Note: the PDK is modified. The flow below ran on ASAP7 with modified .lib files, in which the cells' delays, pin capacitances and power were randomly rescaled. The results are therefore not those of the original ASAP7. The other PDK files (.lef, .gds, wire RC) are unchanged.

## config.mk

```make
export PLATFORM = asap7
export DESIGN_NAME = pes_fb_sipo_rx_flat
export DESIGN_NICKNAME = d
export VERILOG_FILES = /design/src/rtl/pes_fb_sipo_rx_if.sv /design/src/rtl/pes_fb_sipo_rx.sv /design/src/flat_wrapper.sv
export SDC_FILE = /design/constraint.sdc
export NUM_CORES = 1
export LEC_CHECK = 0
export ABC_AREA = 0
export BC_NLDM_LIB_FILES = /design/modified/asap7sc7p5t_AO_RVT_FF_nldm_211120.lib /design/modified/asap7sc7p5t_INVBUF_RVT_FF_nldm_220122.lib /design/modified/asap7sc7p5t_OA_RVT_FF_nldm_211120.lib /design/modified/asap7sc7p5t_SIMPLE_RVT_FF_nldm_211120.lib /design/modified/asap7sc7p5t_SEQ_RVT_FF_nldm_220123.lib
export BUFFER_PORTS_ARGS = -buffer_cell BUFx2_ASAP7_75t_R
export CAP_MARGIN = 20
export CORE_ASPECT_RATIO = 0.8
export CORE_MARGIN = 1
export CORE_UTILIZATION = 40
export CORNER = BC
export CTS_BUF_LIST = BUFx16f_ASAP7_75t_R
export CTS_CLUSTER_SIZE = 8
export DETAILED_ROUTE_END_ITERATION = 10
export PLACE_DENSITY = 0.61
export REMOVE_ABC_BUFFERS = 1
export SLEW_MARGIN = 20
export SYNTH_ARGS = -nofsm -noshare
export SYNTH_HDL_FRONTEND = slang
export SYNTH_SLANG_ARGS = --single-unit
```

## constraint.sdc

```tcl
# times in ps, capacitances in fF
create_clock -name clk -period 220 [get_ports clk]
set_clock_uncertainty 15 [all_clocks]
set_input_delay 44 -clock clk [delete_from_list [all_inputs] [get_ports clk]]
set_output_delay 44 -clock clk [all_outputs]
set_load 10 [all_outputs]
```

## src/rtl/pes_fb_sipo_rx_if.sv

```systemverilog
// Serial receive / word output bundle for the SIPO receiver.
// master drives the serial side and ready, slave is the receiver.
interface pes_fb_sipo_rx_if #(
  parameter int WIDTH = 4
);
  logic             ser_in;
  logic             ser_en;
  logic             sync;
  logic             data_ready;
  logic             clr_ovr;
  logic [WIDTH-1:0] data_out;
  logic             data_valid;
  logic             overrun;
  logic             frame_err;

  modport master (
    output ser_in, ser_en, sync,
    output data_ready, clr_ovr,
    input  data_out, data_valid,
    input  overrun, frame_err
  );

  modport slave (
    input  ser_in, ser_en, sync,
    input  data_ready, clr_ovr,
    output data_out, data_valid,
    output overrun, frame_err
  );
endinterface

```

## src/rtl/pes_fb_sipo_rx.sv

```systemverilog
// SIPO receiver: sync-aligned word assembly with a
// valid/ready output register, sticky overrun, framing pulse.
module pes_fb_sipo_rx #(
  parameter int WIDTH     = 4,
  parameter bit MSB_FIRST = 1'b1
) (
  input logic clk,
  input logic rst_n,
  pes_fb_sipo_rx_if.slave bus
);
  localparam int CW = $clog2(WIDTH) + 1;

  typedef enum logic {IDLE, SHIFT} state_t;

  state_t           state_q;
  logic [CW-1:0]    cnt_q;
  logic [WIDTH-1:0] sh_q;
  logic [WIDTH-1:0] sh_d;
  logic [WIDTH-1:0] first_d;
  logic [WIDTH-1:0] dout_q;
  logic             vld_q;
  logic             ovr_q;
  logic             ferr_q;
  logic             start;
  logic             take;
  logic             last;
  logic             done;
  logic             xfer;

  always_comb begin
    first_d = '0;
    sh_d    = '0;
    if (MSB_FIRST) begin
      first_d = {{(WIDTH-1){1'b0}}, bus.ser_in};
      sh_d    = {sh_q[WIDTH-2:0], bus.ser_in};
    end else begin
      first_d = {bus.ser_in, {(WIDTH-1){1'b0}}};
      sh_d    = {bus.ser_in, sh_q[WIDTH-1:1]};
    end
    start = bus.ser_en & bus.sync;
    take  = (state_q == SHIFT) & bus.ser_en
          & ~bus.sync;
    last  = (cnt_q == CW'(WIDTH - 1));
    done  = take & last;
    xfer  = vld_q & bus.data_ready;
  end

  always_ff @(posedge clk or negedge rst_n) begin
    if (!rst_n) begin
      state_q <= IDLE;
      cnt_q   <= '0;
      sh_q    <= '0;
      dout_q  <= '0;
      vld_q   <= 1'b0;
      ovr_q   <= 1'b0;
      ferr_q  <= 1'b0;
    end else begin
      // a sync while already in a word aborts it
      ferr_q <= (state_q == SHIFT) & start;

      if (start) begin
        sh_q    <= first_d;
        cnt_q   <= CW'(1);
        state_q <= SHIFT;
      end else if (take) begin
        sh_q <= sh_d;
        if (last) begin
          cnt_q   <= '0;
          state_q <= IDLE;
        end else begin
          cnt_q <= cnt_q + CW'(1);
        end
      end

      if (done && (!vld_q || bus.data_ready)) begin
        dout_q <= sh_d;
        vld_q  <= 1'b1;
      end else if (xfer) begin
        vld_q <= 1'b0;
      end

      // set wins over a simultaneous clear
      if (done && vld_q && !bus.data_ready) begin
        ovr_q <= 1'b1;
      end else if (bus.clr_ovr) begin
        ovr_q <= 1'b0;
      end
    end
  end

  assign bus.data_out   = dout_q;
  assign bus.data_valid = vld_q;
  assign bus.overrun    = ovr_q;
  assign bus.frame_err  = ferr_q;
endmodule
```

## src/flat_wrapper.sv

```systemverilog
// flat-port wrapper written by rule: the top's interface ports become plain ports
module pes_fb_sipo_rx_flat 
#(
  parameter int WIDTH     = 4,
  parameter bit MSB_FIRST = 1'b1
)
  (clk, rst_n, bus_ser_in, bus_ser_en, bus_sync, bus_data_ready, bus_clr_ovr, bus_data_out, bus_data_valid, bus_overrun, bus_frame_err);
  pes_fb_sipo_rx_if #(.WIDTH(WIDTH)) bus_i ();
  input logic clk;
  input logic rst_n;
  input wire logic [$bits(bus_i.ser_in)-1:0] bus_ser_in;
  input wire logic [$bits(bus_i.ser_en)-1:0] bus_ser_en;
  input wire logic [$bits(bus_i.sync)-1:0] bus_sync;
  input wire logic [$bits(bus_i.data_ready)-1:0] bus_data_ready;
  input wire logic [$bits(bus_i.clr_ovr)-1:0] bus_clr_ovr;
  output wire logic [$bits(bus_i.data_out)-1:0] bus_data_out;
  output wire logic [$bits(bus_i.data_valid)-1:0] bus_data_valid;
  output wire logic [$bits(bus_i.overrun)-1:0] bus_overrun;
  output wire logic [$bits(bus_i.frame_err)-1:0] bus_frame_err;
  assign bus_i.ser_in = bus_ser_in;
  assign bus_i.ser_en = bus_ser_en;
  assign bus_i.sync = bus_sync;
  assign bus_i.data_ready = bus_data_ready;
  assign bus_i.clr_ovr = bus_clr_ovr;
  assign bus_data_out = bus_i.data_out;
  assign bus_data_valid = bus_i.data_valid;
  assign bus_overrun = bus_i.overrun;
  assign bus_frame_err = bus_i.frame_err;
  pes_fb_sipo_rx #(.WIDTH(WIDTH), .MSB_FIRST(MSB_FIRST)) u_core (.clk(clk), .rst_n(rst_n), .bus(bus_i));
endmodule
```

## asap7_excerpts/config.mk

```make
# From asap7/config.mk (excerpt)
# A value set with ?= is a default, which the design's own settings replace.
export DONT_USE_CELLS          = *x1p*_ASAP7* *xp*_ASAP7*
export DONT_USE_CELLS          += SDF* ICG*
export MIN_ROUTING_LAYER       ?= M2
export MIN_CLK_ROUTING_LAYER   ?= M4
export MAX_ROUTING_LAYER       ?= M7
```

## asap7_excerpts/tech.lef

```lef
# From asap7/lef/asap7_tech_1x_201209.lef (excerpt)
LAYER M2
  TYPE ROUTING ;
  DIRECTION HORIZONTAL ;
  WIDTH 0.018 ;
  PITCH 0.045 0.036 ;
END M2
LAYER M3
  TYPE ROUTING ;
  DIRECTION VERTICAL ;
  PITCH 0.036 ;
  WIDTH 0.018 ;
END M3
LAYER M4
  TYPE ROUTING ;
  DIRECTION HORIZONTAL ;
  PITCH 0.048 ;
  WIDTH 0.024 ;
END M4
LAYER M5
  TYPE ROUTING ;
  DIRECTION VERTICAL ;
  PITCH 0.048 ;
  WIDTH 0.024 ;
END M5
LAYER M6
  TYPE ROUTING ;
  DIRECTION HORIZONTAL ;
  PITCH 0.064 ;
  WIDTH 0.032 ;
END M6
LAYER M7
  TYPE ROUTING ;
  DIRECTION VERTICAL ;
  PITCH 0.064 ;
  WIDTH 0.032 ;
  TYPE ROUTING ;
  DIRECTION VERTICAL ;
END M7
# From asap7/lef/asap7sc7p5t_28_R_1x_220121a.lef (excerpt)
SITE asap7sc7p5t
  CLASS CORE ;
  SIZE 0.054 BY 0.270 ;
END asap7sc7p5t
```

## asap7_excerpts/setRC.tcl

```tcl
# From asap7/setRC.tcl (excerpt)
# kohm/um and fF/um, for estimates until the routed wires are extracted.
set_layer_rc -layer M2 -resistance 4.62311E-02 -capacitance 1.84542E-01
set_layer_rc -layer M3 -resistance 3.63251E-02 -capacitance 1.53955E-01
set_layer_rc -layer M4 -resistance 2.03083E-02 -capacitance 1.89434E-01
set_layer_rc -layer M5 -resistance 1.93005E-02 -capacitance 1.71593E-01
set_layer_rc -layer M6 -resistance 1.18619E-02 -capacitance 1.76146E-01
set_layer_rc -layer M7 -resistance 1.25311E-02 -capacitance 1.47030E-01
set_wire_rc -signal -resistance 3.23151E-02 -capacitance 1.73323E-01
set_wire_rc -clock -resistance 5.13971E-02 -capacitance 1.44549E-01
```

## asap7_excerpts/modified/cells.lib

```liberty
/* modified .lib: these are not the original PDK's values */
/* An excerpt, not the whole library; the values are the modified ones that the flow read. It holds,
   for a selection of cell families, the type with the most instances after synthesis of run 1. It
   also covers part of the worst setup path after layout of run 1. Delay tables are given for some
   arcs of that path, cut to the rows and columns near its slews and loads. Where several tables fit
   an arc's edges, the slowest sets its delay; tables that set no delay on this path are left out.
   Further tables are examples, with their first few index points only. All files have the units and
   conditions of the first. Other cells, attributes and tables are omitted. */
/* /design/modified/asap7sc7p5t_AO_RVT_FF_nldm_211120.lib (modified) */
library (asap7sc7p5t_AO_RVT_FF_nldm_211120) {
  delay_model : table_lookup;
  capacitive_load_unit (1,ff);
  leakage_power_unit : "1pW";
  time_unit : "1ps";
  voltage_unit : "1V";
  nom_voltage : 0.77;
  lu_table_template (delay_template_7x7_x1) {
    variable_1 : input_net_transition;
    variable_2 : total_output_net_capacitance;
  }
  cell (AO21x1_ASAP7_75t_R) {
    area : 0.08748;
    leakage_power () {
      value : 37.7269;
    }
    pin (Y) {
      direction : output;
      function : "(A1 * A2) + (B)";
      timing () {
        related_pin : "A1";
        timing_sense : positive_unate;
        timing_type : combinational;
        cell_rise (delay_template_7x7_x1) {
          index_1 ("5, 10");
          index_2 ("0.72, 1.44");
          values ( \
            "8.4908, 10.0572", \
            "9.09537, 10.6643" \
          );
        }
      }
    }
    pin (A1) {
      direction : input;
      capacitance : 0.719209;
    }
    pin (A2) {
      direction : input;
      capacitance : 0.735641;
    }
    pin (B) {
      direction : input;
      capacitance : 0.735977;
    }
  }
}
/* /design/modified/asap7sc7p5t_INVBUF_RVT_FF_nldm_220122.lib (modified) */
library (asap7sc7p5t_INVBUF_RVT_FF_nldm_211120) {
  lu_table_template (delay_template_7x7_x1) {
    variable_1 : input_net_transition;
    variable_2 : total_output_net_capacitance;
  }
  power_lut_template (power_template_7x7_x1) {
    variable_1 : input_transition_time;
    variable_2 : total_output_net_capacitance;
  }
  cell (BUFx6f_ASAP7_75t_R) {
    area : 0.1458;
    leakage_power () {
      value : 112.2;
    }
    pin (Y) {
      direction : output;
      function : "A";
      timing () {
        related_pin : "A";
        timing_sense : positive_unate;
        timing_type : combinational;
        cell_rise (delay_template_7x7_x1) {
          index_1 ("5, 10");
          index_2 ("2.88, 5.76, 11.52");
          values ( \
            "6.37237, 7.34063, 9.01501", \
            "7.27046, 8.23382, 9.89366" \
          );
        }
      }
    }
    pin (A) {
      direction : input;
      capacitance : 1.37315;
    }
  }
  cell (INVx1_ASAP7_75t_R) {
    area : 0.04374;
    leakage_power () {
      value : 27.7238;
    }
    pin (Y) {
      direction : output;
      function : "!A";
      timing () {
        related_pin : "A";
        timing_sense : negative_unate;
        timing_type : combinational;
        cell_rise (delay_template_7x7_x1) {
          index_1 ("5, 10, 20");
          index_2 ("0.72, 1.44");
          values ( \
            "2.88291, 3.9791", \
            "3.70332, 4.91255", \
            "4.86435, 6.47058" \
          );
        }
      }
      internal_power () {
        related_pin : "A";
        rise_power (power_template_7x7_x1) {
          index_1 ("5, 10");
          index_2 ("0.72, 1.44, 2.88");
          values ( \
            "0.142064, 0.146313, 0.149799", \
            "0.136783, 0.13934, 0.141928" \
          );
        }
      }
    }
    pin (A) {
      direction : input;
      capacitance : 0.902505;
    }
  }
}
/* /design/modified/asap7sc7p5t_OA_RVT_FF_nldm_211120.lib (modified) */
library (asap7sc7p5t_OA_RVT_FF_nldm_211120) {
  lu_table_template (delay_template_7x7_x1) {
    variable_1 : input_net_transition;
    variable_2 : total_output_net_capacitance;
  }
  power_lut_template (power_template_7x7_x1) {
    variable_1 : input_transition_time;
    variable_2 : total_output_net_capacitance;
  }
  cell (OA21x2_ASAP7_75t_R) {
    area : 0.10206;
    leakage_power () {
      value : 91.1626;
    }
    pin (Y) {
      direction : output;
      function : "(A1 * B) + (A2 * B)";
      timing () {
        related_pin : "B";
        timing_sense : positive_unate;
        timing_type : combinational;
        when : "(A1 * !A2)";
        cell_rise (delay_template_7x7_x1) {
          index_1 ("10, 20");
          index_2 ("1.44, 2.88, 5.76");
          values ( \
            "10.1118, 11.6159, 14.1995", \
            "11.1696, 12.6716, 15.2573" \
          );
        }
      }
      internal_power () {
        related_pin : "B";
        when : "(!A1 * A2)";
        rise_power (power_template_7x7_x1) {
          index_1 ("5, 10, 20");
          index_2 ("1.44, 2.88");
          values ( \
            "0.187935, 0.196632", \
            "0.182828, 0.190948", \
            "0.178712, 0.184522" \
          );
        }
      }
    }
    pin (A1) {
      direction : input;
      capacitance : 0.556521;
    }
    pin (A2) {
      direction : input;
      capacitance : 0.583641;
    }
    pin (B) {
      direction : input;
      capacitance : 0.572689;
    }
  }
}
/* /design/modified/asap7sc7p5t_SIMPLE_RVT_FF_nldm_211120.lib (modified) */
library (asap7sc7p5t_SIMPLE_RVT_FF_nldm_250407) {
  lu_table_template (delay_template_7x7) {
    variable_1 : input_net_transition;
    variable_2 : total_output_net_capacitance;
  }
  cell (AND2x2_ASAP7_75t_R) {
    area : 0.08748;
    cell_leakage_power : 47.5225;
    leakage_power () {
      value : 47.5225;
    }
    pin (Y) {
      direction : output;
      function : "(A * B)";
      timing () {
        related_pin : "A";
        timing_sense : positive_unate;
        timing_type : combinational;
        cell_rise (delay_template_7x7) {
          index_1 ("5, 10");
          index_2 ("1.44, 2.88, 5.76");
          values ( \
            "8.79588, 10.302, 12.9001", \
            "9.38298, 10.8877, 13.4823" \
          );
        }
      }
    }
    pin (A) {
      direction : input;
      capacitance : 0.520285;
    }
    pin (B) {
      direction : input;
      capacitance : 0.53085;
    }
  }
  cell (NAND2x1_ASAP7_75t_R) {
    area : 0.08748;
    cell_leakage_power : 64.2601;
    leakage_power () {
      value : 64.2601;
    }
    pin (Y) {
      direction : output;
      function : "(!A) + (!B)";
      timing () {
        related_pin : "B";
        timing_sense : negative_unate;
        timing_type : combinational;
        cell_rise (delay_template_7x7) {
          index_1 ("20, 40, 80");
          index_2 ("0.72, 1.44");
          values ( \
            "7.63511, 9.7584", \
            "10.1306, 12.9124", \
            "13.8697, 17.5326" \
          );
        }
      }
    }
    pin (A) {
      direction : input;
      capacitance : 1.43504;
    }
    pin (B) {
      direction : input;
      capacitance : 1.43713;
    }
  }
  cell (NOR2x1_ASAP7_75t_R) {
    area : 0.08748;
    cell_leakage_power : 27.065;
    leakage_power () {
      value : 27.065;
    }
    pin (Y) {
      direction : output;
      function : "(!A * !B)";
      timing () {
        related_pin : "A";
        timing_sense : negative_unate;
        timing_type : combinational;
        cell_rise (delay_template_7x7) {
          index_1 ("5, 10, 20");
          index_2 ("0.72, 1.44, 2.88");
          values ( \
            "4.87375, 6.23068, 8.88466", \
            "5.74918, 7.14942, 9.81667", \
            "6.87701, 8.54648, 11.5102" \
          );
        }
      }
    }
    pin (A) {
      direction : input;
      capacitance : 0.969602;
    }
    pin (B) {
      direction : input;
      capacitance : 0.982729;
    }
  }
  cell (OR3x1_ASAP7_75t_R) {
    area : 0.08748;
    cell_leakage_power : 37.8595;
    leakage_power () {
      value : 37.8595;
    }
    pin (Y) {
      direction : output;
      function : "(A) + (B) + (C)";
      timing () {
        related_pin : "C";
        timing_sense : positive_unate;
        timing_type : combinational;
        cell_fall (delay_template_7x7) {
          index_1 ("20, 40, 80");
          index_2 ("1.44, 2.88");
          values ( \
            "19.1649, 22.4453", \
            "21.1942, 24.5692", \
            "24.3438, 27.8183" \
          );
        }
      }
    }
    pin (A) {
      direction : input;
      capacitance : 0.594862;
    }
    pin (B) {
      direction : input;
      capacitance : 0.558;
    }
    pin (C) {
      direction : input;
      capacitance : 0.588104;
    }
  }
  cell (TIEHIx1_ASAP7_75t_R) {
    area : 0.04374;
    cell_leakage_power : 0.648635;
    leakage_power () {
      value : 0.648635;
    }
    pin (H) {
      direction : output;
      function : "1";
    }
  }
}
/* /design/modified/asap7sc7p5t_SEQ_RVT_FF_nldm_220123.lib (modified) */
library (asap7sc7p5t_SEQ_RVT_FF_nldm_220123) {
  lu_table_template (delay_template_7x7) {
    variable_1 : input_net_transition;
    variable_2 : total_output_net_capacitance;
  }
  power_lut_template (passive_power_template_7x1) {
    variable_1 : input_transition_time;
  }
  cell (DFFASRHQNx1_ASAP7_75t_R) {
    area : 0.37908;
    leakage_power () {
      value : 122.029;
    }
    pin (QN) {
      direction : output;
      function : "IQN";
      timing () {
        related_pin : "CLK";
        timing_sense : non_unate;
        timing_type : rising_edge;
        cell_fall (delay_template_7x7) {
          index_1 ("5, 10");
          index_2 ("2.88, 5.76");
          values ( \
            "27.1188, 32.7061", \
            "28.0108, 33.5964" \
          );
        }
      }
    }
    pin (CLK) {
      direction : input;
      capacitance : 0.472963;
      internal_power () {
        when : "(!D * !RESETN * !SETN * !QN)";
        rise_power (passive_power_template_7x1) {
          index_1 ("5, 10, 20");
          values ( \
            "0.250875, 0.247245, 0.243729" \
          );
        }
      }
    }
    pin (D) {
      direction : input;
      capacitance : 0.586023;
    }
    pin (RESETN) {
      direction : input;
      capacitance : 0.754734;
    }
    pin (SETN) {
      direction : input;
      capacitance : 1.09459;
    }
    ff (IQN,IQNN) {
      clear : "!SETN";
      clocked_on : "CLK";
      next_state : "!D";
      preset : "!RESETN";
    }
  }
}
```

The following results are with the modified .lib, not the original.
# Use of the excerpt's cells after synthesis of run 1
[synth_cell_usage]
columns = ["cell", "count", "area_um2"]
rows = [
  ["INVx1", 17, 0.744],
  ["DFFASRHQNx1", 14, 5.307],
  ["OA21x2", 6, 0.612],
  ["NAND2x1", 4, 0.350],
  ["AO21x1", 3, 0.262],
  ["NOR2x1", 3, 0.262],
  ["AND2x2", 2, 0.175],
  ["OR3x1", 2, 0.175],
  ["BUFx6f", 1, 0.146],
  ["TIEHIx1", 1, 0.044],
  ["types not in the excerpt (7)", 10, 1.181],
  ["total", 63, 9.258],
]

# Slew, load and delay along the final worst setup path of run 1
# Extracted parasitics: loads include the wires, and delays are computed at the effective capacitance, not at the whole load.
[layout_launch]
path_kind = "flip-flop to flip-flop"
launch_clk_at_ps = 15.8
[layout_arcs]
columns = ["cell", "pins", "edge_in_out", "input_wire_delay_ps", "in_slew_ps", "output_load_fF", "arc_delay_ps", "t_out_ps"]
rows = [
  ["DFFASRHQNx1", "CLK -> QN", "rise -> fall", 0.0, 3.9, 4.81, 30.3, 46.1],
  ["OR3x1", "C -> Y", "fall -> fall", 0.7, 22.7, 1.50, 19.5, 66.3],
  ["OR5x1", "E -> Y", "fall -> fall", 0.1, 9.8, 8.84, 43.2, 109.6],
  ["NAND2x1", "B -> Y", "fall -> rise", 1.2, 42.3, 0.63, 10.0, 120.8],
  ["OA21x2", "B -> Y", "rise -> rise", 0.0, 10.7, 0.63, 9.3, 130.1],
]
[layout_capture]
arrival_ps = 130.2
t_required_ps = 212.0
path_slack_ps = 81.8

The following results are with the modified .lib, not the original.
==> summary.md, run 1 <==
The tools report the clock insertion delay at the later pin of the skew report as 16 ps. Data on the critical path is required at its endpoint by 212 ps. In the final timing run, aggregate negative setup slack is 0 ps. The final clock period utilization by the worst path came out at 0.6281. Buffers placed on the I/O ports in this run total 13.

The tools report the root buffer cell as BUFx16f. At the pin with the least slew margin, the transition time is 45.00 ps. For this run, design rule violations remaining after detail routing come to 0. The worst setup path is of the flop to flop kind.

For the post-detailed-route count of antenna-violating nets, the log shows 0. The final hold violation count is 0. After clock tree synthesis, the clock-pin slew on the worst setup and hold paths is 4 ps. The area growth from synthesis to layout is 35.12%. The first global-routing pass estimated 233 µm of wire. For the proportion of synthesized chip area in sequential cells, the log shows 0.5732. The run gives 109.3 µm as the post-DP HPWL. Summed over all layers, the global routing overflow is 0. The run finished with clean final reports. The via count normalized by instance count is 4.795, and the power per unit of standard cell area is 34,400 nW/µm².

The final critical delay including setup and external delays is 138.2 ps. The worst setup path is launched from a flop. The placeable core region came out at 21.65 µm². The maximum fanout count along the critical path was 8; the number of global-route vias before repair was 580. The tools report the number of buffers inserted by hold repair at cts as 0. Data on the critical path arrives at its endpoint at 130 ps. The detailed-route via count came out at 585. The clock passes through at most 2 buffers.

After detailed routing, the average wire length per cell comes to 1.131 µm. The library cells used most frequently in the layout, excluding fill and tap cells, are INVx1 (18), DFFASRHQNx1 (14), TIEHIx1 (14). The path class of the tightest hold or removal check is flop to flop. The total CTS buffers came out at 3. The proportion of layout cells with a drive suffix above 1 is 0.2717. After technology mapping, the gate count stands at 63. STA classifies the critical path endpoint as a flop. The weighted congestion reported at the end of routability-driven placement came out at 0.4581. All-layer global routing usage: 0.04281.

For the number of inserted diodes, the log shows 0. In this run, synthesis produced a sequential element count of 14. TritonCTS built the clock tree. The die extent in x is 7.378 µm, and the starting density of the core is 0.4276. The tools report the I/O pin count as 14. The final design utilization came out at 0.5778.

At the end of the flow, the number of nets in the layout was 100. The number of synthesis warnings was 1; the initial DRC count was 4. The worst-case IR drop observed on VDD is 12.41 mV.

The most common library cell in the layout ignoring fill and taps is INVx1. The maximum clock frequency is 7236 MHz, and the number of setup buffers added after CTS is 0. The total leakage power came out at 0.003326 µW. The pre-antenna-repair detailed-routing pass consisted of 4 iterations. Setup repair after global routing left no endpoint under its margin.

The routed wire length is 138 µm. The run gives 9.258 µm² as the combined area of all synthesized cells. The tools report the relative slew slack as 0.8594. Across the run, the number of max-cap violations was 0. The run gives 1 as the number of H-tree levels. Dividing the synthesized area by the synthesized cell count gives 0.1470 µm². Entering global routing, the biggest net connects 15 pins. For the number of sinks driven by the clock tree, the log shows 14. Height of the chip: 6.302 µm. The max-slew violation total from the final report was 0. The number of gates resized after cts came out at 0. Setup violations remaining at the end of the flow were counted as 0. The number of library cell types mapped by synthesis is 17, and the cell row count is 15.

The die area was 46.50 µm².
[logic make-up (layout without fill, tap and decap cells)]
group	Yosys count	after routing	synth area share
compound gates	14	14	0.1685
other cells	1	14	0.004724
buf+inv	18	34	0.09606
simple gates	16	16	0.1575
flops	14	14	0.5732
[worst paths after layout]
path | start | end | slack (ps) | cells after the start
min in group asynchronous | rst_n | u_core.bus.overrun$_DFFE_PN0P_ | 17 | 1
setup reg to reg | u_core.state_q$_DFFE_PN0P_ | u_core.bus.data_out[0]$_DFFE_PN0P_ | 82 | 4
max in group asynchronous | rst_n | u_core.cnt_q[1]$_DFFE_PN0P_ | 166 | 1
hold reg to reg | u_core.sh_q[0]$_DFFE_PN0P_ | u_core.sh_q[1]$_DFFE_PN0P_ | 7 | 1
setup / recovery | u_core.state_q$_DFFE_PN0P_ | u_core.bus.data_out[0]$_DFFE_PN0P_ | 82 | 4
hold / removal | u_core.sh_q[0]$_DFFE_PN0P_ | u_core.sh_q[1]$_DFFE_PN0P_ | 7 | 1
[report_power, final]
group | switching [µW] | internal [µW]
combinational | 90.5 | 48.3
clock | 40.0 | 142
sequential | 24.1 | 85.8
[flip-flops by register name, summed over array words and instances (netlist names)]
name,flops
u_core.bus.overrun,1
u_core.cnt_q,3
u_core.bus.data_valid,1
u_core.bus.data_out,4
u_core.sh_q,3
u_core.bus.frame_err,1
u_core.state_q,1
[synth_stat cells (all sizes together)]
cell type	number	area (µm²)
INV	17	0.7436
DFFASRHQN	14	5.307
OA21	6	0.6124
NAND2	4	0.3499
AO21	3	0.2624
NOR2	3	0.2624
OAI22	3	0.4374
AND2	2	0.1750
AND3	2	0.1750
OR3	2	0.1750
AND5	1	0.1166
AO22	1	0.1312
AOI21	1	0.1166
BUF	1	0.1458
OR2	1	0.08748
OR5	1	0.1166
TIEHI	1	0.04374
[worst max-delay path: stages (launching register included)]
cell and delay, ps:
DFFASRHQNx1 30, OR3x1 20, OR5x1 43, NAND2x1 10, OA21x2 9
[stage by stage]
step / cells / setup slack [ps] / hold slack [ps] / total power (µW) / instance area (µm²)
floorplan: 75 / 87.83 / 5.938 / 218.4 / 9.681
global placement: 118 / 77.09 / 6.736 / 249.4 / 11.50
detailed placement: 118 / 75.96 / 6.822 / 249.4 / 11.50
CTS: 122 / 82.34 / 6.792 / 432.6 / 12.51
global route: 122 / 78.65 / 7.896 / 441.5 / 12.51
finish: 122 / 81.81 / 7.180 / 430.3 / 12.51
[layout make-up]
cell class	instances	area, µm²
Clock buffer	3	0.9623
Clock inverter	1	0.04374
Fill cell	116	9.142
Inverter	17	0.7436
Multi-Input combinational cell	30	3.018
Sequential cell	14	5.307
Tap cell	30	0.8748
Tie cell	14	0.6124
Timing Repair Buffer	13	0.9477
[routing by layer]
layer  wire (µm)  GRT usage
M7             0          0
M6             0          0
M5            10    0.02949
M4            14    0.02996
M3            59    0.06805
M2            53    0.08854
Note: power is estimated with default switching activity, not from simulation.
==> run 2: changes to the inputs <==
--- a/config.mk
+++ b/config.mk
@@ -16,7 +16,7 @@
 export CTS_BUF_LIST = BUFx16f_ASAP7_75t_R
 export CTS_CLUSTER_SIZE = 8
 export DETAILED_ROUTE_END_ITERATION = 10
-export PLACE_DENSITY = 0.61
+export PLACE_DENSITY = 0.64
 export REMOVE_ABC_BUFFERS = 1
 export SLEW_MARGIN = 20
 export SYNTH_ARGS = -nofsm -noshare
==> constraint.sdc (replaced) <==
# times in ps, capacitances in fF
create_clock -name clk -period 120 [get_ports clk]
set_clock_uncertainty 15 [all_clocks]
set_input_delay 24 -clock clk [delete_from_list [all_inputs] [get_ports clk]]
set_output_delay 24 -clock clk [all_outputs]
set_load 10 [all_outputs]
The following results are with the modified .lib, not the original.
==> run 2 against run 1 <==
  * Cell count rose by 4.1%
  * Power rose by 89%
  * Global-route usage rose by 0.37 points
  * Fmax rose by 18%
  * Largest power group unchanged
  * Critical endpoint unchanged
  * Die area did not move
  * Worst hold slack got worse by 4.4 ps
==> summary.md, run 2 (same netlist as run 1, synthesis figures left out) <==
The power after layout is 811.7 µW (+89%), and the proportion of layout cells with a drive suffix above 1 is 0.3093 (+0.03754). The worst hold path depth is 2 (+1). The run gives 624 (+6.7%) as the detailed-route via count. The tools report the minimum hold slack as 2.780 ps (-4.399 ps). The accumulated negative setup slack came out at 0 ps (unchanged). The nature of the critical path endpoint is a flop. The run gives 11.91 µm² (+3.5%) as the cell area after placement. The tools report the number of sinks driven by the clock tree as 14 (unchanged). The tools report the worst hold path startpoint as bus_ser_in. The area of all placed cells without fillers is 12.99 µm² (+3.8%), and the final hold violation count is 0 (unchanged). The I/O pin count is 14 (unchanged).

The sort of element at the start of the critical path is a flop. For the length of routed M3 wiring, the log shows 72 µm (+22%). The critical path data required time was 112 ps (-100 ps). The initial DRC count came out at 5 (+1). The via count normalized by instance count was 4.913 (+2.5%). The maximum clock frequency was 8545 MHz (+18%); the routed wire length was 154 µm (+12%). The placeable core region was 21.65 µm² (unchanged); the max-slew violation total from the final report was 0 (unchanged).

The run gives 3 ps (-79 ps) as the register-to-register setup slack. The M4 layer wire length in the routed design was 11 µm (-21%). The detail-routed net length per standard cell was 1.213 µm (+7.2%). The worst path arrival time was 109 ps (-21 ps); the deepest clock path buffer count was 2 (unchanged). The tools report the final design utilization as 0.6000 (+0.02222). The count of cells along the worst register-to-register path works out to 5 (+1). TritonCTS built the clock tree. The total iterations of the first detailed-routing run was 2 (-2); the first-pass GRT wire length was 257 µm (+10%). The number of port buffers was 13 (unchanged).

The number of nets in the final layout is 105 (+5.0%), and the die area is 46.50 µm² (unchanged). The die extent in x is 7.378 µm (unchanged). The startpoint identified for the worst register-to-register timing path is u_core.state_q$_DFFE_PN0P_.

The class of the tightest hold or removal check is input port to flop. The tools report the peak supply drop as 26.83 mV (+120%). The post-detailed-route count of antenna-violating nets was 0 (unchanged); the worst-margin pin slew was 25.11 ps (-19.89 ps). For the post-route M2 wirelength, the log shows 57 µm (+7.5%).

The post-DP HPWL is 122.4 µm (+12%). The most common library cell in the layout ignoring fill and taps was INVx1. The run gives 0 (unchanged) as the number of inserted diodes. The final number of setup-violating endpoints came out at 0 (unchanged). In this run the critical register-to-register path is captured at u_core.bus.data_out[0]$_DFFE_PN0P_. The max capacitance violation total came out at 0 (unchanged). The number of H-tree levels was 1 (unchanged); the area overhead of the layout relative to synthesis was 40.32%. For the weighted congestion reported at the end of routability-driven placement, the log shows 0.4581 (unchanged).

Setup repair after global routing left no endpoint under its margin. The maximum fanout count along the critical path was 8 (unchanged); the number of setup buffers added after CTS was 0 (unchanged). For the all-layer global routing usage, the log shows 0.04647 (+0.003660).

The category of the most critical setup path was flop to flop. The number of flip-flops under the largest register name is 4 (unchanged), and the largest net degree at the start of global routing is 15 (unchanged). The tools report the total overflow reported by the global router as 0 (unchanged). For the clock insertion delay at the later pin of the skew report, the log shows 16 ps (about the same).

The worst hold path terminates at u_core.bus.data_out[0]$_DFFE_PN0P_. The run gives 15 (unchanged) as the cell row count. The starting density of the core was 0.4276 (unchanged).

The run finished with clean final reports. The final critical delay including setup and external delays is 117.0 ps (-21.16 ps), and the height of the chip is 6.302 µm (unchanged). The total CTS buffers came out at 3 (unchanged).

The run gives 584 (+0.69%) as the number of global-route vias before repair. In the layout the commonest cells are INVx1 (18), BUFx2 (14), DFFASRHQNx1 (14), TIEHIx1 (14), OA21x2 (6). The run gives 0.9215 (+0.06215) as the relative slew slack. The clock-pin transition on the worst setup and hold timing paths was 4 ps (about the same); the DRC violation count after routing was 0 (unchanged). For the total leakage power, the log shows 0.003575 µW (+7.5%). CTS placed an instance of BUFx16f at the clock tree root.

Power per unit of standard cell area: 62,480 nW/µm² (+82%). The final clock period utilization by the worst path was 0.9753 (+0.3471).
-- run 2: cell types whose count changed in the layout (fill, tap and decap cells not counted), sizes merged --
cell	before	now
BUF	16	21
-- run 2: critical path, cell delays in order, from the launching register on --
cell and delay, ps:
DFFASRHQNx1 23, OR3x1 18, OR5x1 27, BUFx6f 9, NAND2x1 5, OA21x2 9
-- run 2: per-stage QoR --
stage / instances / setup slack, ps
5_1_grt: 127 / 0.8301
4_1_cts: 127 / 2.929
3_3_place_gp: 122 / 4.937
6_report: 127 / 2.969
2_1_floorplan: 75 / -11.25
3_5_place_dp: 122 / 3.772
-- run 2: worst max-delay path by stage --
stage	slack [ps]	startpoint	cells after the start	to
after floorplan	-11	u_core.state_q$_DFFE_PN0P_	4	u_core.bus.data_out[0]$_DFFE_PN0P_
after global placement	5	u_core.state_q$_DFFE_PN0P_	5	u_core.bus.data_out[0]$_DFFE_PN0P_
after detailed placement	4	u_core.state_q$_DFFE_PN0P_	5	u_core.bus.data_out[1]$_DFFE_PN0P_
after CTS	3	u_core.state_q$_DFFE_PN0P_	5	u_core.bus.data_out[0]$_DFFE_PN0P_
after global routing	0.8	u_core.state_q$_DFFE_PN0P_	5	u_core.bus.data_out[3]$_DFFE_PN0P_
final	3	u_core.state_q$_DFFE_PN0P_	5	u_core.bus.data_out[0]$_DFFE_PN0P_
-- run 2: layer usage --
metal	share of wire	GRT usage
M4	0.071	0.03184
M6	0	0
M7	0	0
M2	0.37	0.09288
M3	0.47	0.07738
M5	0.084	0.03128
-- run 2: area by class of cell --
type                    instances  area [µm²]
clock buffers                   3      0.9623
clock inverters                 1     0.04374
fillers                       118       8.661
inverters                      17      0.7436
multi-input cells              30       3.018
flip-flops and latches         14       5.307
well taps                      30      0.8748
tie cells                      14      0.6124
repair buffers                 18       1.429
-- run 2: power by group --
part / internal [µW] / switching [µW] / leakage [µW] / total, µW
clock: 260 / 74.9 / 0.000435 / 335
combinational: 105 / 178 / 0.00212 / 283
sequential: 157 / 36.8 / 0.00102 / 194
-- run 2: repair_timing --
| action | 4_1_cts | 5_1_grt |
|---|---|---|
| hold buffers | 1 | 0 |
| endpoints found under the hold margin | 14 | 0 |
| resized for setup | 0 | 0 |
==> run 3: changes to the inputs <==
==> constraint.sdc (replaced) <==
# times in ps, capacitances in fF
create_clock -name clk -period 120 [get_ports clk]
set_clock_uncertainty 15 [all_clocks]
set_input_delay 12 -clock clk [delete_from_list [all_inputs] [get_ports clk]]
set_output_delay 12 -clock clk [all_outputs]
set_load 10 [all_outputs]
The following results are with the modified .lib, not the original.
==> run 3 against run 2 <==
  * Sequential power barely moved
  * Via count rose by 9.3%
  * Global-route usage rose by 0.34 points
  * Critical path depth did not move
  * Cell count rose by 10%
  * Largest power group unchanged
  * Highest routed layer unchanged
==> summary.md, run 3 (same netlist as run 1, synthesis figures left out) <==
For the total iterations of the first detailed-routing run, the log shows 2 (unchanged). The worst path arrival time was 109 ps (about the same). The total leakage power is 0.003830 µW (+7.2%), and the final clock period utilization by the worst path is 0.9744 (about the same). The maximum clock frequency was 8552 MHz (about the same); the maximum fanout count along the critical path was 8 (unchanged).

For the total CTS buffers, the log shows 3 (unchanged). The clock-pin transition on the worst setup and hold timing paths is 4 ps (about the same). The proportion of layout cells with a drive suffix above 1 is 0.3909 (+0.08163), and the max capacitance violation total is 0 (unchanged). The detail-routed net length per standard cell was 1.143 µm (-5.8%).

The I/O pin count was 14 (unchanged). The worst setup path is captured at a flop. For the placeable core region, the log shows 21.65 µm² (unchanged). For the starting density of the core, the log shows 0.4276 (unchanged).

The via count normalized by instance count came out at 4.871 (-0.85%). The signal on the critical path passes through OR3x1 > OR5x1 > BUFx6f > NAND2x1 > OA21x2. The tools report the number of global-route vias before repair as 671 (+15%).

Combined buffer and inverter count along the critical path: 1 (unchanged). Final design utilization: 0.6438 (+0.04377). Largest net degree at the start of global routing: 15 (unchanged). The post-DP HPWL was 124.2 µm (+1.5%); the power per unit of standard cell area was 59,160 nW/µm² (-5.3%). The worst setup path is of the flop to flop kind. The number of port buffers is 13 (unchanged). TritonCTS built the clock tree. Worst-margin pin slew: 24.68 ps (-0.4243 ps).

The tools report the number of placed instances with taps included as 122 (unchanged). The logs give 0.4582 (about the same) for the weighted congestion reported at the end of routability-driven placement and 0 (unchanged) for the number of inserted diodes. The deepest clock path buffer count is 2 (unchanged). For the non-filler instance count after layout, the log shows 140 (+10%). The tools report the relative slew slack as 0.9229 (+0.001326). The die extent in x is 7.378 µm (unchanged).

Most common library cell in the layout ignoring fill and taps: BUFx2. The tools report the die area as 46.50 µm² (unchanged). In the layout the commonest cells are BUFx2 (27), INVx1 (18), DFFASRHQNx1 (14), TIEHIx1 (14), OA21x2 (6).

The flow ran to the end, and the final reports show no timing, DRC or antenna violations. For the post-detailed-route count of antenna-violating nets, the log shows 0 (unchanged). The tools report the root buffer cell as BUFx16f. The min-delay analysis places its worst path in the category input port to flop. The cell row count was 15 (unchanged); the area overhead of the layout relative to synthesis was 50.56%. The max-slew violation total from the final report was 0 (unchanged).

Setup repair after global routing left no endpoint under its margin. The number of nets in the final layout was 118 (+12%). The run gives 14 (unchanged) as the number of sinks driven by the clock tree. The routed wire length came out at 160 µm (+3.9%). The slowest stage of the critical path is the OR5x1 cell. The detailed-route via count is 682 (+9.3%). The peak supply drop was 24.69 mV (-8.0%); the first-pass GRT wire length was 274 µm (+6.6%). In this design, the largest share of critical-path delay is due to simple AND/OR/NAND/NOR gates.

The logs give 0 (unchanged) for the DRC violation count after routing and 16 ps (about the same) for the clock insertion delay at the later pin of the skew report. Final hold violation count: 0 (unchanged). The initial DRC count came out at 10 (+5).

The height of the chip was 6.302 µm (unchanged); the highest cell delay on the worst timing path was 27 ps (about the same). The final critical delay including setup and external delays is 116.9 ps (-0.1021 ps). The final number of setup-violating endpoints was 0 (unchanged). The run gives 0 (unchanged) as the total overflow reported by the global router.

The number of H-tree levels was 1 (unchanged); the critical path data required time was 112 ps (about the same). The all-layer global routing usage is 0.04982 (+0.003358). The worst setup path is launched from a flop. The number of flip-flops under the largest register name works out to 4 (unchanged).
-- run 3: changes by cell type in the layout (fill, tap and decap cells not counted), sizes merged --
cell / previous run / this run
BUF: 21 / 34
-- run 3: worst paths after layout --
path,start,end,slack [ps],cells after the start
worst max-delay path,u_core.state_q$_DFFE_PN0P_,u_core.bus.data_out[0]$_DFFE_PN0P_,3,5
worst min-delay path,bus_ser_en,u_core.sh_q[1]$_DFFE_PN0P_,3,4
worst max register to register,u_core.state_q$_DFFE_PN0P_,u_core.bus.data_out[0]$_DFFE_PN0P_,3,5
worst min register to register,u_core.sh_q[0]$_DFFE_PN0P_,u_core.sh_q[1]$_DFFE_PN0P_,7,1
max in group asynchronous,rst_n,u_core.sh_q[0]$_DFFE_PN0P_,80,4
min in group asynchronous,rst_n,u_core.bus.data_out[3]$_DFFE_PN0P_,5,4
-- run 3: report_power, final --
| group | switching [µW] | internal (µW) | leakage, µW |
|---|---|---|---|
| registers | 38.1 | 157 | 0.00102 |
| logic | 181 | 113 | 0.00238 |
| clock network | 76.1 | 260 | 0.000435 |
-- run 3: layout make-up --
type	instances	area [µm²]
clock buffer	3	0.9623
clock inverter	1	0.04374
fill	120	7.713
inverter	17	0.7436
multi-input combinational	30	3.018
sequential	14	5.307
tap	30	0.8748
tie	14	0.6124
timing repair buffer	31	2.377
-- run 3: layer usage --
metal,global-route usage,wire [µm],share of wire,up-vias
M1,-,-,-,277
M2,0.1043,58,0.36,364
M6,0,0,0,0
M5,0.03664,14,0.088,0
M4,0.02528,11,0.069,15
M7,0,0,0,-
M3,0.08339,76,0.48,26
-- run 3: tightest hold or removal path, cell delays in order --
cell	delay (ps)
BUFx2	6
BUFx2	8
OA21x2	10
OAI22x1	4
-- run 3: timing repair --
item | 4_1_cts | 5_1_grt
gates resized for setup | 0 | 0
endpoints found under the hold margin | 23 | 0
setup buffers | 0 | 0
hold buffers | 14 | 0
-- run 3: stage by stage --
stage | TNS, ps | setup slack (ps) | instance area, µm² | hold WS (ps) | total power (µW)
final | 0 | 3.071 | 13.94 | 2.915 | 824.6
after detailed placement | 0 | 3.960 | 11.91 | 3.740 | 479.9
after global placement | 0 | 4.872 | 11.91 | 3.670 | 476.3
after floorplan | -45.01 | -11.25 | 9.681 | -12.80 | 400.5
after global routing | 0 | 0.9965 | 13.94 | 3.006 | 845.7
after CTS | 0 | 3.315 | 13.94 | 2.271 | 828.6
